File: src/rtl/mem_bus_arbiter.sv
`default_nettype none
// ============================================================================
// Module   : mem_bus_arbiter
// Purpose  : Shares the system memory bus between the CPU and a DMA/loader
//            master. Ownership changes only at safe points (CPU instruction
//            completion, DMA burst end or beat limit). Every handover goes
//            through one dead cycle so that in-flight read data is returned
//            to the master that issued the read.
// Ports    : clk, reset (async, active-high)
//            cpu_*  : CPU request side (req/we/addr/wdata/instr_complete)
//                     and grant / read-return (gnt/rdata/rvalid)
//            dma_*  : DMA request side (req/we/addr/wdata) and grant /
//                     read-return (gnt/rdata/rvalid)
//            mem_*  : muxed bus to memory decode; mem_rdata returns one
//                     cycle after mem_read
//            owner  : 00 IDLE, 01 CPU, 10 DMA, 11 HANDOVER
// Revision : 1.0  initial release
// ============================================================================
module mem_bus_arbiter #(
    parameter int ADDR_WIDTH    = 16,
    parameter int DATA_WIDTH    = 8,
    parameter int DMA_MAX_BEATS = 8
) (
    input  logic                  clk,
    input  logic                  reset,
    input  logic                  cpu_req,
    input  logic                  cpu_we,
    input  logic [ADDR_WIDTH-1:0] cpu_addr,
    input  logic [DATA_WIDTH-1:0] cpu_wdata,
    input  logic                  cpu_instr_complete,
    output logic                  cpu_gnt,
    output logic [DATA_WIDTH-1:0] cpu_rdata,
    output logic                  cpu_rvalid,
    input  logic                  dma_req,
    input  logic                  dma_we,
    input  logic [ADDR_WIDTH-1:0] dma_addr,
    input  logic [DATA_WIDTH-1:0] dma_wdata,
    output logic                  dma_gnt,
    output logic [DATA_WIDTH-1:0] dma_rdata,
    output logic                  dma_rvalid,
    output logic [ADDR_WIDTH-1:0] mem_addr,
    output logic                  mem_read,
    output logic                  mem_write,
    output logic [DATA_WIDTH-1:0] mem_wdata,
    input  logic [DATA_WIDTH-1:0] mem_rdata,
    output logic [1:0]            owner
);

    localparam int c_BEAT_W = $clog2(DMA_MAX_BEATS + 1);
    localparam logic [c_BEAT_W-1:0] c_MAX_BEATS = c_BEAT_W'(DMA_MAX_BEATS);

    // Encoding doubles as the owner status code.
    typedef enum logic [1:0] {
        S_IDLE = 2'b00,
        S_CPU  = 2'b01,
        S_DMA  = 2'b10,
        S_HAND = 2'b11
    } state_t;

    state_t                r_state;
    logic                  r_prev_dma;   // owner before the current HANDOVER
    logic [c_BEAT_W-1:0]   r_beats;
    logic                  r_cpu_tag;    // read issued last cycle by CPU
    logic                  r_dma_tag;    // read issued last cycle by DMA

    logic                  w_cpu_acc;
    logic                  w_dma_acc;
    logic [c_BEAT_W-1:0]   w_beats_next;

    assign w_cpu_acc = (r_state == S_CPU) && cpu_req;
    assign w_dma_acc = (r_state == S_DMA) && dma_req;

    // Count includes the access in flight this cycle, so the access that
    // reaches the limit is the last one before handing back to the CPU.
    assign w_beats_next = (w_dma_acc && (r_beats != c_MAX_BEATS))
                          ? r_beats + c_BEAT_W'(1) : r_beats;

    always_comb begin
        mem_addr  = '0;
        mem_wdata = '0;
        mem_read  = 1'b0;
        mem_write = 1'b0;
        if (w_cpu_acc) begin
            mem_addr  = cpu_addr;
            mem_wdata = cpu_wdata;
            mem_read  = !cpu_we;
            mem_write = cpu_we;
        end else if (w_dma_acc) begin
            mem_addr  = dma_addr;
            mem_wdata = dma_wdata;
            mem_read  = !dma_we;
            mem_write = dma_we;
        end
    end

    always_ff @(posedge clk or posedge reset) begin
        if (reset) begin
            r_state    <= S_IDLE;
            r_prev_dma <= 1'b0;
            r_beats    <= '0;
            r_cpu_tag  <= 1'b0;
            r_dma_tag  <= 1'b0;
        end else begin
            // Tags follow the issuing master, independent of the next owner.
            r_cpu_tag <= w_cpu_acc && !cpu_we;
            r_dma_tag <= w_dma_acc && !dma_we;
            // Counter holds zero outside DMA ownership, giving a clean start.
            r_beats   <= '0;
            case (r_state)
                S_IDLE: begin
                    if (cpu_req) begin
                        r_state <= S_CPU;
                    end else if (dma_req) begin
                        r_state <= S_DMA;
                    end
                end
                S_CPU: begin
                    // A waiting DMA gets the bus only at an instruction
                    // boundary or while the CPU has stopped requesting.
                    if (dma_req && (cpu_instr_complete || !cpu_req)) begin
                        r_state    <= S_HAND;
                        r_prev_dma <= 1'b0;
                    end
                end
                S_DMA: begin
                    r_beats <= w_beats_next;
                    if (!dma_req || (cpu_req && (w_beats_next == c_MAX_BEATS))) begin
                        r_state    <= S_HAND;
                        r_prev_dma <= 1'b1;
                    end
                end
                default: begin
                    // Dead cycle: offer the bus to the other master first.
                    if (r_prev_dma ? cpu_req : dma_req) begin
                        r_state <= r_prev_dma ? S_CPU : S_DMA;
                    end else if (r_prev_dma ? dma_req : cpu_req) begin
                        r_state <= r_prev_dma ? S_DMA : S_CPU;
                    end else begin
                        r_state <= S_IDLE;
                    end
                end
            endcase
        end
    end

    assign cpu_gnt    = (r_state == S_CPU);
    assign dma_gnt    = (r_state == S_DMA);
    assign owner      = 2'(r_state);
    assign cpu_rvalid = r_cpu_tag;
    assign dma_rvalid = r_dma_tag;
    assign cpu_rdata  = r_cpu_tag ? mem_rdata : '0;
    assign dma_rdata  = r_dma_tag ? mem_rdata : '0;

endmodule
`default_nettype wire
File: config.mk
export PLATFORM = asap7
export DESIGN_NAME = mem_bus_arbiter
export DESIGN_NICKNAME = d
export VERILOG_FILES = /design/src/rtl/mem_bus_arbiter.sv
export SDC_FILE = /design/constraint.sdc
export NUM_CORES = 1
export LEC_CHECK = 0
export BUFFER_PORTS_ARGS = -buffer_cell BUFx2_ASAP7_75t_R
export CAP_MARGIN = 30
export CORE_MARGIN = 1.2
export CORE_UTILIZATION = 31
export CORNER = BC
export DETAILED_ROUTE_END_ITERATION = 8
export PLACE_DENSITY = 0.7
export SLEW_MARGIN = 20
export SYNTH_ARGS = -nofsm -noshare
export SYNTH_HDL_FRONTEND = slang
export SYNTH_SLANG_ARGS = --single-unit
File: constraint.sdc
# times in ps, capacitances in fF
create_clock -name clk -period 260 [get_ports clk]
set_input_delay 26 -clock clk [delete_from_list [all_inputs] [get_ports clk]]
set_output_delay 26 -clock clk [all_outputs]
set_load 2 [all_outputs]
# Yosys cells after proc, flatten, opt, wreduce, memory -nomap -nowiden
# Cells that the tools add are included.
# W data, S select, Z words.
dict set report totals {
  reg_bits 9
  input_bits 63
  output_inout_bits 48
}
dict set report op_classes {
  add_sub_neg 1
  eq_ne 7
  n_mux 26
  reduce_logical 17
}
# op n
set ops {}
lappend ops {{$mux W16} 2}
lappend ops {{$mux W8} 4}
lappend ops {{$mux W2} 8}
lappend ops {{$mux W1} 8}
lappend ops {{$mux W4} 2}
lappend ops {{$logic_and A1 B1 Y1} 7}
lappend ops {{$pmux W2 S3} 1}
lappend ops {{$reduce_and A3 Y1} 2}
lappend ops {{$add A4 B1 Y4 const B} 1}
lappend ops {{$eq A4 B4 Y1 const B} 1}
lappend ops {{$logic_not A1 Y1} 4}
lappend ops {{$ne A2 B1 Y1 const B} 2}
lappend ops {{$ne A4 B4 Y1 const B} 1}
lappend ops {{$ne A3 B3 Y1 const B} 1}
lappend ops {{$eq A2 B1 Y1 const B} 1}
lappend ops {{$eq A2 B2 Y1 const B} 1}
lappend ops {{$logic_not A2 Y1} 1}
lappend ops {{$logic_or A1 B1 Y1} 2}
lappend ops {{$pmux W1 S2} 1}
lappend ops {{$reduce_bool A2 Y1} 1}

# Depth between registers and ports, before layout
# Gate-level depths: netlist of the first run.
dict set report depth {
  depth_word 9
  depth_mapped 5
  ltp_nobuf 4
}

# Worst setup path after synthesis of the first run
# No wires, ideal clock.
dict set report synth_path {
  path_kind {register to output}
  startpoint {register r_state[0] (netlist: owner[0])}
  endpoint {output port mem_addr[10]}
  arrival_time_ps 138.6
  setup_slack_ps 95.4
  path_stages_with_launch 6
  path_cell_list {DFFASRHQNx1 INVx4 AND2x4 BUFx12f BUFx12f AO32x1}
}
dict set report synth_via {
  word_cells_on_any_way 6
  classes_between {eq/ne: 2; mux: 2; reduce/logical: 2}
}
# element line
set synth_rtl {}
lappend synth_rtl {{start, declared} 60} ;# state_t r_state;
lappend synth_rtl {{start signal, assigned} 135} ;# r_state <= r_prev_dma ? S_CPU : S_DMA;
lappend synth_rtl {{start signal, assigned} 137} ;# r_state <= r_prev_dma ? S_DMA : S_CPU;
lappend synth_rtl {{$eq A2 B1 Y1} -}
lappend synth_rtl {{via cpu_gnt} 31} ;# output logic cpu_gnt,
lappend synth_rtl {{$logic_and A1 B1 Y1} 70} ;# assign w_cpu_acc = (r_state == S_CPU) && cpu_req;
lappend synth_rtl {{$mux W16} 83} ;# if (w_cpu_acc) begin
lappend synth_rtl {{end, declared} 41} ;# output logic [ADDR_WIDTH-1:0] mem_addr,
# The timed path passes the listed nets, and every way through them passes these cells.

# Worst setup path in the final report of the first run
dict set report layout_path {
  startpoint {register r_state[0] (netlist: owner[0])}
  endpoint {output port mem_read}
}
dict set report layout_via {
  elab_chain_len 4
  word_cells_on_any_way 6
  classes_between {eq/ne: 2; mux: 2; reduce/logical: 2}
}
# element line
set layout_rtl {}
lappend layout_rtl {{$eq A2 B2 Y1} 71} ;# assign w_dma_acc = (r_state == S_DMA) && dma_req;
lappend layout_rtl {{$logic_and A1 B1 Y1} 71}
lappend layout_rtl {{$mux W1} 88} ;# end else if (w_dma_acc) begin
lappend layout_rtl {{$mux W1 *} 83}
lappend layout_rtl {{end, declared} 42} ;# output logic mem_read,
# Mark *: on every way between the ends. The rest lies on a longest branch, timed or not.

==> results.yml, run 1 <==
die:
  die_x_microns: 8.86
  pin_count: 111
  die_area_sq_um: 78.5
  start_util_pct: 32.7
  core-area_sq_um: 39.6
  row_count: 23
  die_h_microns: 8.86
clock_tree:
  cts_tree: "done"
  h-tree-depth: 1
  cts_buffer_depth: 2
  postCtsSetupBuffers: 0
  clock-root-buffer: "BUFx2"
  ctsHoldBuffers: 0
  cts_num_sinks: 9
  clk-insertion-delay-late_ps: 29
  post_cts_resized: 0
  cts_buffers: 3
  clk_pin_slew_ps: 14
placement:
  dpl.hpwl_microns: 432
  dpl_cell_area_sq_um: 21.7
  dp.cells: 260
  routabilityCongestion: 0.594
  port_buffers: 110
  pre_cts_slack_ps: 79.6
worst_hold_path:
  hold_class: "input port to flop"
  min_path_cells: 2
global_routing:
  grtUsageTotal_pct: 7.50
  grt.overflow.total: 0
  grt_pass1_wl_microns: 743
  grt_max_degree: 31
  grt_pass1_vias: 1456
setup_path:
  cp_slowest_cell: "DFFASRHQNx1"
  crit_arrival_ps: 188
  worstReg2RegStart: "owner[1]$_DFFE_PP0P_"
  r2r_end: "r_beats[0]$_DFF_PP0_"
  r2r_slack_ps: 100
  path_cells: "INVx4 -> AND2x4 -> AND3x4 -> OR2x2 -> BUFx2"
  start_kind: "flop"
  startpoint: "owner[0]$_DFFE_PP0P_"
  required_ps: 234
  reg2reg_depth: 4
  crit_path_end_kind: "primary output"
  setup.worst_path.class: "flop to primary output"
  crit_end: "mem_read"
  max_stage_delay_ps: 61
  path_max_fanout: 29
sta:
  min_period_ps: 214
  hold_viol: 0
  fin_hold_ws_ps: 4.57
  fin_tns_setup_ps: 0
  slew_headroom_pct: 78.0
  worst_pin_slew_ps: 70.4
  setup_slack_ps: 46.3
  rsz0062_at_grt: "false"
  fin_skew_ps: 1.39
  setup_violations: 0
  slew_viol_final: 0
  max_freq_mhz: 4680
  post-route-period-util_pct: 82.2
finish:
  syn2layout_area_growth_pct: 69.7
  final_area_sq_um: 22.0
  drive_gt1_share_pct: 67.0
  layoutNonFillerInstCount: 264
  num-fill-cells: 243
  final_util_pct: 55.5
  nets: 282
  n_antenna_cell: 0
detailed_routing:
  via_per_inst: 6.30
  wl_microns: 521
  postRouteAntennaNets: 0
  drtIter0Drc: 27
  wire_per_inst_microns: 1.97
  drt_pass1_iterations: 2
  drc: 0
  vias: 1664
logic_synthesis:
  ys_seq_elements: 9
  netlist.top_cell.by_area: "DFFASRHQNx1"
  synth_top_area_share_pct: 26.4
  yosysMostFrequentCell: "AO32x1"
  netlist-cell-type-count: 26
  async_flop_share_pct: 100
  netlist_top_cells_area: "DFFASRHQNx1, AO32x1, AND2x2"
  synth.top_cells.by_count: "AO32x1, AND2x2, DFFASRHQNx1, INVx1, BUFx2"
  ys.flop_type: "DFFASRHQNx1"
  yosys_warnings: 1
  syn_inst: 104
  synth_area_sq_um: 12.9
  syn_avg_cell_area_sq_um: 0.124
  ys_seq_area_share_pct: 26.4
power_and_ir_drop:
  power_mw: 0.352
  ir_drop_mv: 4.77
  power.density_nw_per_um2: 16000
  p_leak_nw: 12.5
flow_run:
  max_cap_violations: 0
status:
  status: "finished clean"
kinds of logic after synthesis:
logic type	synth area share, %
xor+xnor	1.24
compound gates	32.5
other cells	0.338
buf+inv	12.0
flops	26.4
simple gates	27.5
power by group:
group	internal [mW]	total (mW)	switching, mW	leakage (nW)
registers	0.0526	0.0677	0.0151	0.959
logic	0.120	0.243	0.123	11.3
clock network	0.0204	0.0407	0.0203	0.174
critical path: cells and delay by family (launching register included):
family                 cells  cell delay, ps
buffers and inverters      2              25
AND/OR/NAND/NOR            3              70
flip-flops                 1              61
final cells by class:
class	count	area, sq um	area share [%]
Timing Repair Buffer	110	8.02	36.5
Sequential cell	9	3.41	15.5
Multi-Input combinational cell	75	7.93	36.1
Clock buffer	4	0.292	1.33
Tap cell	46	1.34	6.10
Tie cell	9	0.394	1.79
Inverter	11	0.583	2.65
flip-flops by register name (all words and copies together) (netlist names):
name	cells
r_beats	4
owner	2
cpu_rvalid	1
dma_rvalid	1
r_prev_dma	1
layout by cell type (no fill, tap or decap):
master / Yosys / layout
AND2x2: 18 / 18
AND2x4: 1 / 1
AND3x1: 4 / 4
AND3x4: 2 / 2
AND4x1: 1 / 1
AO21x1: 3 / 3
AO221x1: 1 / 1
AO22x1: 1 / 1
AO32x1: 25 / 25
BUFx2: 5 / 114
DFFASRHQNx1: 9 / 9
INVx1: 8 / 8
INVx2: 1 / 1
INVx4: 2 / 2
NAND2x1: 3 / 3
NOR2x1: 3 / 3
OA211x2: 2 / 2
OA21x2: 4 / 4
OAI21x1: 1 / 1
OR2x2: 1 / 1
OR3x1: 3 / 3
OR4x1: 1 / 1
TIEHIx1: 1 / 9
XNOR2x2: 1 / 1
worst min-delay path by stage:
stage	from	to	slack, ps
2_1_floorplan	dma_we	dma_rvalid$_DFF_PP0_	23
3_3_place_gp	dma_we	dma_rvalid$_DFF_PP0_	37
3_5_place_dp	dma_we	dma_rvalid$_DFF_PP0_	37
4_1_cts	dma_we	dma_rvalid$_DFF_PP0_	4
5_1_grt	dma_we	dma_rvalid$_DFF_PP0_	4
6_report	dma_we	dma_rvalid$_DFF_PP0_	5
layer usage:
metal	track usage (%)	routed length [microns]	share of wire (%)	vias to the layer above
M1	-	-	-	615
M2	14.3	152	29	790
M3	13.0	201	39	172
M4	3.20	70	13	87
M5	6.79	96	18	0
M6	0	0	0	0
M7	0	0	0	-
(Power assumes the default switching activity.)
==> inputs of run 2 (changes only) <==
==> constraint.sdc (replaced) <==
# times in ps, capacitances in fF
create_clock -name clk -period 210 [get_ports clk]
set_input_delay 21 -clock clk [delete_from_list [all_inputs] [get_ports clk]]
set_output_delay 21 -clock clk [all_outputs]
set_load 2 [all_outputs]
==> results.yml, run 2 (same netlist as run 1, synthesis figures left out) <==
setup_path:
  max_stage_delay_ps: 44
  required_ps: 189
  crit_path_end_kind: "primary output"
  path_cells: "BUFx6f -> INVx4 -> AND2x4 -> AND3x4 -> OR2x2 -> BUFx2"
  path_max_fanout: 29
  start_kind: "flop"
  setup.worst_path.class: "flop to primary output"
  cp_slowest_cell: "DFFASRHQNx1"
  crit_end: "mem_read"
  r2r_end: "r_beats[0]$_DFF_PP0_"
  startpoint: "owner[0]$_DFFE_PP0P_"
  worstReg2RegStart: "owner[1]$_DFFE_PP0P_"
  r2r_slack_ps: 52
  reg2reg_depth: 4
  crit_arrival_ps: 183
detailed_routing:
  via_per_inst: 6.23
  wl_microns: 525
  drc: 0
  drt_pass1_iterations: 3
  wire_per_inst_microns: 1.97
  vias: 1658
  drtIter0Drc: 34
  postRouteAntennaNets: 0
global_routing:
  grt_pass1_wl_microns: 755
  grt_max_degree: 31
  grt.overflow.total: 0
  grt_pass1_vias: 1515
  grtUsageTotal_pct: 7.60
finish:
  largest-register: "r_beats"
  final_common_cell: "BUFx2"
  drive_gt1_share_pct: 67.3
  largest_register_ffs: 4
  layoutNonFillerInstCount: 266
  n_antenna_cell: 0
  final_cell_mix: "BUFx2, AO32x1, AND2x2, DFFASRHQNx1, TIEHIx1"
  nets: 284
  syn2layout_area_growth_pct: 71.4
clock_tree:
  clock-root-buffer: "BUFx2"
  cts_buffer_depth: 2
  cts_num_sinks: 9
  clk_pin_slew_ps: 14
  h-tree-depth: 1
  cts_tree: "done"
  clk-insertion-delay-late_ps: 29
  cts_buffers: 3
  post_cts_resized: 0
die:
  pin_count: 111
  die_x_microns: 8.86
  die_h_microns: 8.86
  core-area_sq_um: 39.6
  start_util_pct: 32.7
  row_count: 23
  die_area_sq_um: 78.5
sta:
  fin_skew_ps: 1.42
  hold_viol: 0
  slew_headroom_pct: 76.9
  setup_violations: 0
  fin_tns_setup_ps: 0
  max_freq_mhz: 4900
  min_period_ps: 204
  slew_viol_final: 0
  post-route-period-util_pct: 97.1
  rsz0062_at_grt: "false"
  worst_pin_slew_ps: 73.8
placement:
  port_buffers: 110
  dpl.hpwl_microns: 432
  routabilityCongestion: 0.588
  dp.cells: 260
status:
  status: "finished clean"
worst_hold_path:
  hold_class: "input port to asynchronous set/reset pin"
power_and_ir_drop:
  power_mw: 0.444
  swShare_pct: 44.3
  p_comb_share_pct: 71.4
  power.density_nw_per_um2: 20000
  p_leak_nw: 12.6
  internal_power_mw: 0.247
  clkPwrFrac_pct: 11.1
  p_sw_mw: 0.197
  seq_power_share_pct: 17.4
  ir_drop_mv: 6.84
flow_run:
  max_cap_violations: 0
[run 2: repair_timing]
| item | 4_1_cts | 5_1_grt |
|---|---|---|
| endpoints found under the hold margin | 1 | 0 |
| endpoints found under the setup margin | 0 | 1 |
| setup buffers | 0 | 1 |
| hold buffers | 1 | 0 |
[run 2: power by group through the flow]
stage          Clock [mW]  Sequential (mW)  Combinational (mW)
4_1_cts            0.0496           0.0838               0.303
6_report           0.0493           0.0774               0.317
3_3_place_gp            0           0.0847               0.301
5_1_grt            0.0528           0.0781               0.332
2_1_floorplan           0           0.0833               0.231
3_5_place_dp            0           0.0850               0.302
[run 2: stage by stage]
stage | hold slack, ps | area, sq um | utilization, % | setup slack [ps]
2_1_floorplan | 17.7 | 13.3 | - | 50.4
3_3_place_gp | 31.5 | 21.7 | 54.8 | 36.6
3_5_place_dp | 31.8 | 21.7 | 54.8 | 35.3
4_1_cts | 3.20 | 22.0 | 55.7 | 2.01
5_1_grt | 2.40 | 22.2 | 56.1 | 1.82
6_report | 2.58 | 22.2 | 56.1 | 6.10
[run 2: area by class of cell]
cell class / instances / area [sq um]
tie: 9 / 0.394
tap: 46 / 1.34
clock buffer: 4 / 0.292
fill: 247 / 17.4
timing repair buffer: 112 / 8.24
sequential: 9 / 3.41
multi-input combinational: 75 / 7.93
inverter: 11 / 0.583
[run 2: worst min path at each step]
stage,from,endpoint,slack (ps)
5_1_grt,reset,r_beats[0]$_DFF_PP0_,2
3_5_place_dp,dma_we,dma_rvalid$_DFF_PP0_,32
2_1_floorplan,dma_we,dma_rvalid$_DFF_PP0_,18
3_3_place_gp,dma_we,dma_rvalid$_DFF_PP0_,32
4_1_cts,reset,r_prev_dma$_DFFE_PP0P_,3
6_report,reset,r_prev_dma$_DFFE_PP0P_,3
[run 2: critical path, delay by kind of cell, from the launching register on]
kind | cells | cell delay [ps]
DFF | 1 | 44
buffers and inverters | 3 | 38
and+or+nand+nor | 3 | 68
[run 2: layer usage]
| layer | wire length, microns | up-vias | part of all wire, % | global-route usage, % |
|---|---|---|---|---|
| M1 | - | 619 | - | - |
| M2 | 160 | 793 | 30 | 14.9 |
| M3 | 207 | 165 | 39 | 13.5 |
| M4 | 68 | 81 | 13 | 3.31 |
| M5 | 88 | 0 | 17 | 5.97 |
| M6 | 0 | 0 | 0 | 0 |
| M7 | 0 | - | 0 | 0 |
==> inputs of run 3 (changes only) <==
--- a/config.mk
+++ b/config.mk
@@ -5,13 +5,13 @@
 export SDC_FILE = /design/constraint.sdc
 export NUM_CORES = 1
 export LEC_CHECK = 0
-export BUFFER_PORTS_ARGS = -buffer_cell BUFx2_ASAP7_75t_R
 export CAP_MARGIN = 30
 export CORE_MARGIN = 1.2
 export CORE_UTILIZATION = 31
 export CORNER = BC
 export DETAILED_ROUTE_END_ITERATION = 8
-export PLACE_DENSITY = 0.7
+export DONT_BUFFER_PORTS = 1
+export PLACE_DENSITY = 0.46
 export SLEW_MARGIN = 20
 export SYNTH_ARGS = -nofsm -noshare
 export SYNTH_HDL_FRONTEND = slang
==> results.yml, run 3 (same netlist as run 1, synthesis figures left out) <==
sta:
  slew_viol_final: 0
  fin_hold_ws_ps: 1.18
  min_period_ps: 201
  slew_headroom_pct: 83.0
  hold_viol: 0
  fin_tns_setup_ps: 0
  fin_skew_ps: 2.08
  setup_slack_ps: 9.23
  setup_violations: 0
  rsz0062_at_grt: "false"
  post-route-period-util_pct: 95.6
  max_freq_mhz: 4980
  worst_pin_slew_ps: 54.5
detailed_routing:
  m2Wirelength_microns: 120
  m3_length_microns: 135
  drc: 0
  via_per_inst: 7.39
  drtIter0Drc: 17
  drt_pass1_iterations: 4
  postRouteAntennaNets: 0
  wl_microns: 407
  vias: 1167
  wl_m4_microns: 80
  wire_per_inst_microns: 2.58
power_and_ir_drop:
  p_comb_share_pct: 60.1
  seq_power_share_pct: 25.6
  p_sw_mw: 0.163
  internal_power_mw: 0.168
  ir_drop_mv: 3.88
  p_leak_nw: 7.16
  clkPwrFrac_pct: 14.4
  power.density_nw_per_um2: 23200
  power_mw: 0.330
  swShare_pct: 49.2
setup_path:
  crit_buf_inv: 1
  worstReg2RegStart: "owner[1]$_DFFE_PP0P_"
  crit_end: "mem_read"
  r2r_slack_ps: 51
  startpoint: "owner[0]$_DFFE_PP0P_"
  cpLargestDelayFamily: "simple AND/OR/NAND/NOR gates"
  required_ps: 189
  reg2reg_depth: 4
  setup.worst_path.class: "flop to primary output"
  path_cells: "INVx4 -> AND2x4 -> AND3x4 -> OR2x2"
  crit_arrival_ps: 180
  path_max_fanout: 29
  max_stage_delay_ps: 61
  start_kind: "flop"
  cp_slowest_cell: "DFFASRHQNx1"
  crit_path_end_kind: "primary output"
  crit_cells: 4
  r2r_end: "r_beats[0]$_DFF_PP0_"
status:
  status: "finished clean"
finish:
  final_cell_mix: "AO32x1, AND2x2, DFFASRHQNx1, TIEHIx1"
  drive_gt1_share_pct: 35.7
  layoutNonFillerInstCount: 158
  final_util_pct: 36.0
  largest-register: "r_beats"
  syn2layout_area_growth_pct: 10.0
  n_antenna_cell: 0
  final_area_sq_um: 14.2
  nets: 176
  largest_register_ffs: 4
  final_common_cell: "AO32x1"
placement:
  routabilityCongestion: 0.547
  dpl_cell_area_sq_um: 13.7
  dp.cells: 150
  dpl.hpwl_microns: 339
  port_buffers: 0
  pre_cts_slack_ps: 43.0
global_routing:
  grt_pass1_vias: 1081
  grt_max_degree: 31
  grt_pass1_wl_microns: 567
  grtUsageTotal_pct: 5.68
  grt.overflow.total: 0
die:
  core-area_sq_um: 39.6
  die_h_microns: 8.86
  pin_count: 111
  row_count: 23
  die_area_sq_um: 78.5
  die_x_microns: 8.86
  start_util_pct: 32.7
worst_hold_path:
  min_path_cells: 2
  hold_class: "input port to flop"
flow_run:
  max_cap_violations: 0
clock_tree:
  cts_buffer_depth: 2
  postCtsSetupBuffers: 0
  clock-root-buffer: "BUFx2"
  clk_pin_slew_ps: 14
  ctsHoldBuffers: 4
  cts_tree: "done"
  h-tree-depth: 1
  clk-insertion-delay-late_ps: 29
  cts_num_sinks: 9
  post_cts_resized: 0
  cts_buffers: 3
## run 3: power groups by stage
stage	Clock, mW	Combinational (mW)	Sequential (mW)
3_3_place_gp	0	0.197	0.0852
4_1_cts	0.0478	0.200	0.0843
3_5_place_dp	0	0.198	0.0849
5_1_grt	0.0504	0.209	0.0858
6_report	0.0474	0.198	0.0844
2_1_floorplan	0	0.231	0.0833
## run 3: area by class of cell
type | instances | area (sq um)
Clock buffer | 4 | 0.292
Fill cell | 203 | 25.3
Inverter | 11 | 0.583
Multi-Input combinational cell | 75 | 7.93
Sequential cell | 9 | 3.41
Tap cell | 46 | 1.34
Tie cell | 9 | 0.394
Timing Repair Buffer | 4 | 0.292
## run 3: worst min-delay path by stage
stage                 from              endpoint  slack (ps)
floorplan           dma_we  dma_rvalid$_DFF_PP0_          18
global placement    dma_we  dma_rvalid$_DFF_PP0_          19
global route        dma_we  dma_rvalid$_DFF_PP0_           2
detailed placement  dma_we  dma_rvalid$_DFF_PP0_          20
finish              dma_we  dma_rvalid$_DFF_PP0_           1
CTS                 dma_we  dma_rvalid$_DFF_PP0_         0.9
## run 3: per-layer routing
metal	vias to the layer above	GRT usage, %	share of wire [%]
M7	-	0	0
M6	0	0	0
M5	0	4.93	17
M4	64	4.46	20
M3	148	8.94	33
M2	552	10.3	29
M1	403	-	-
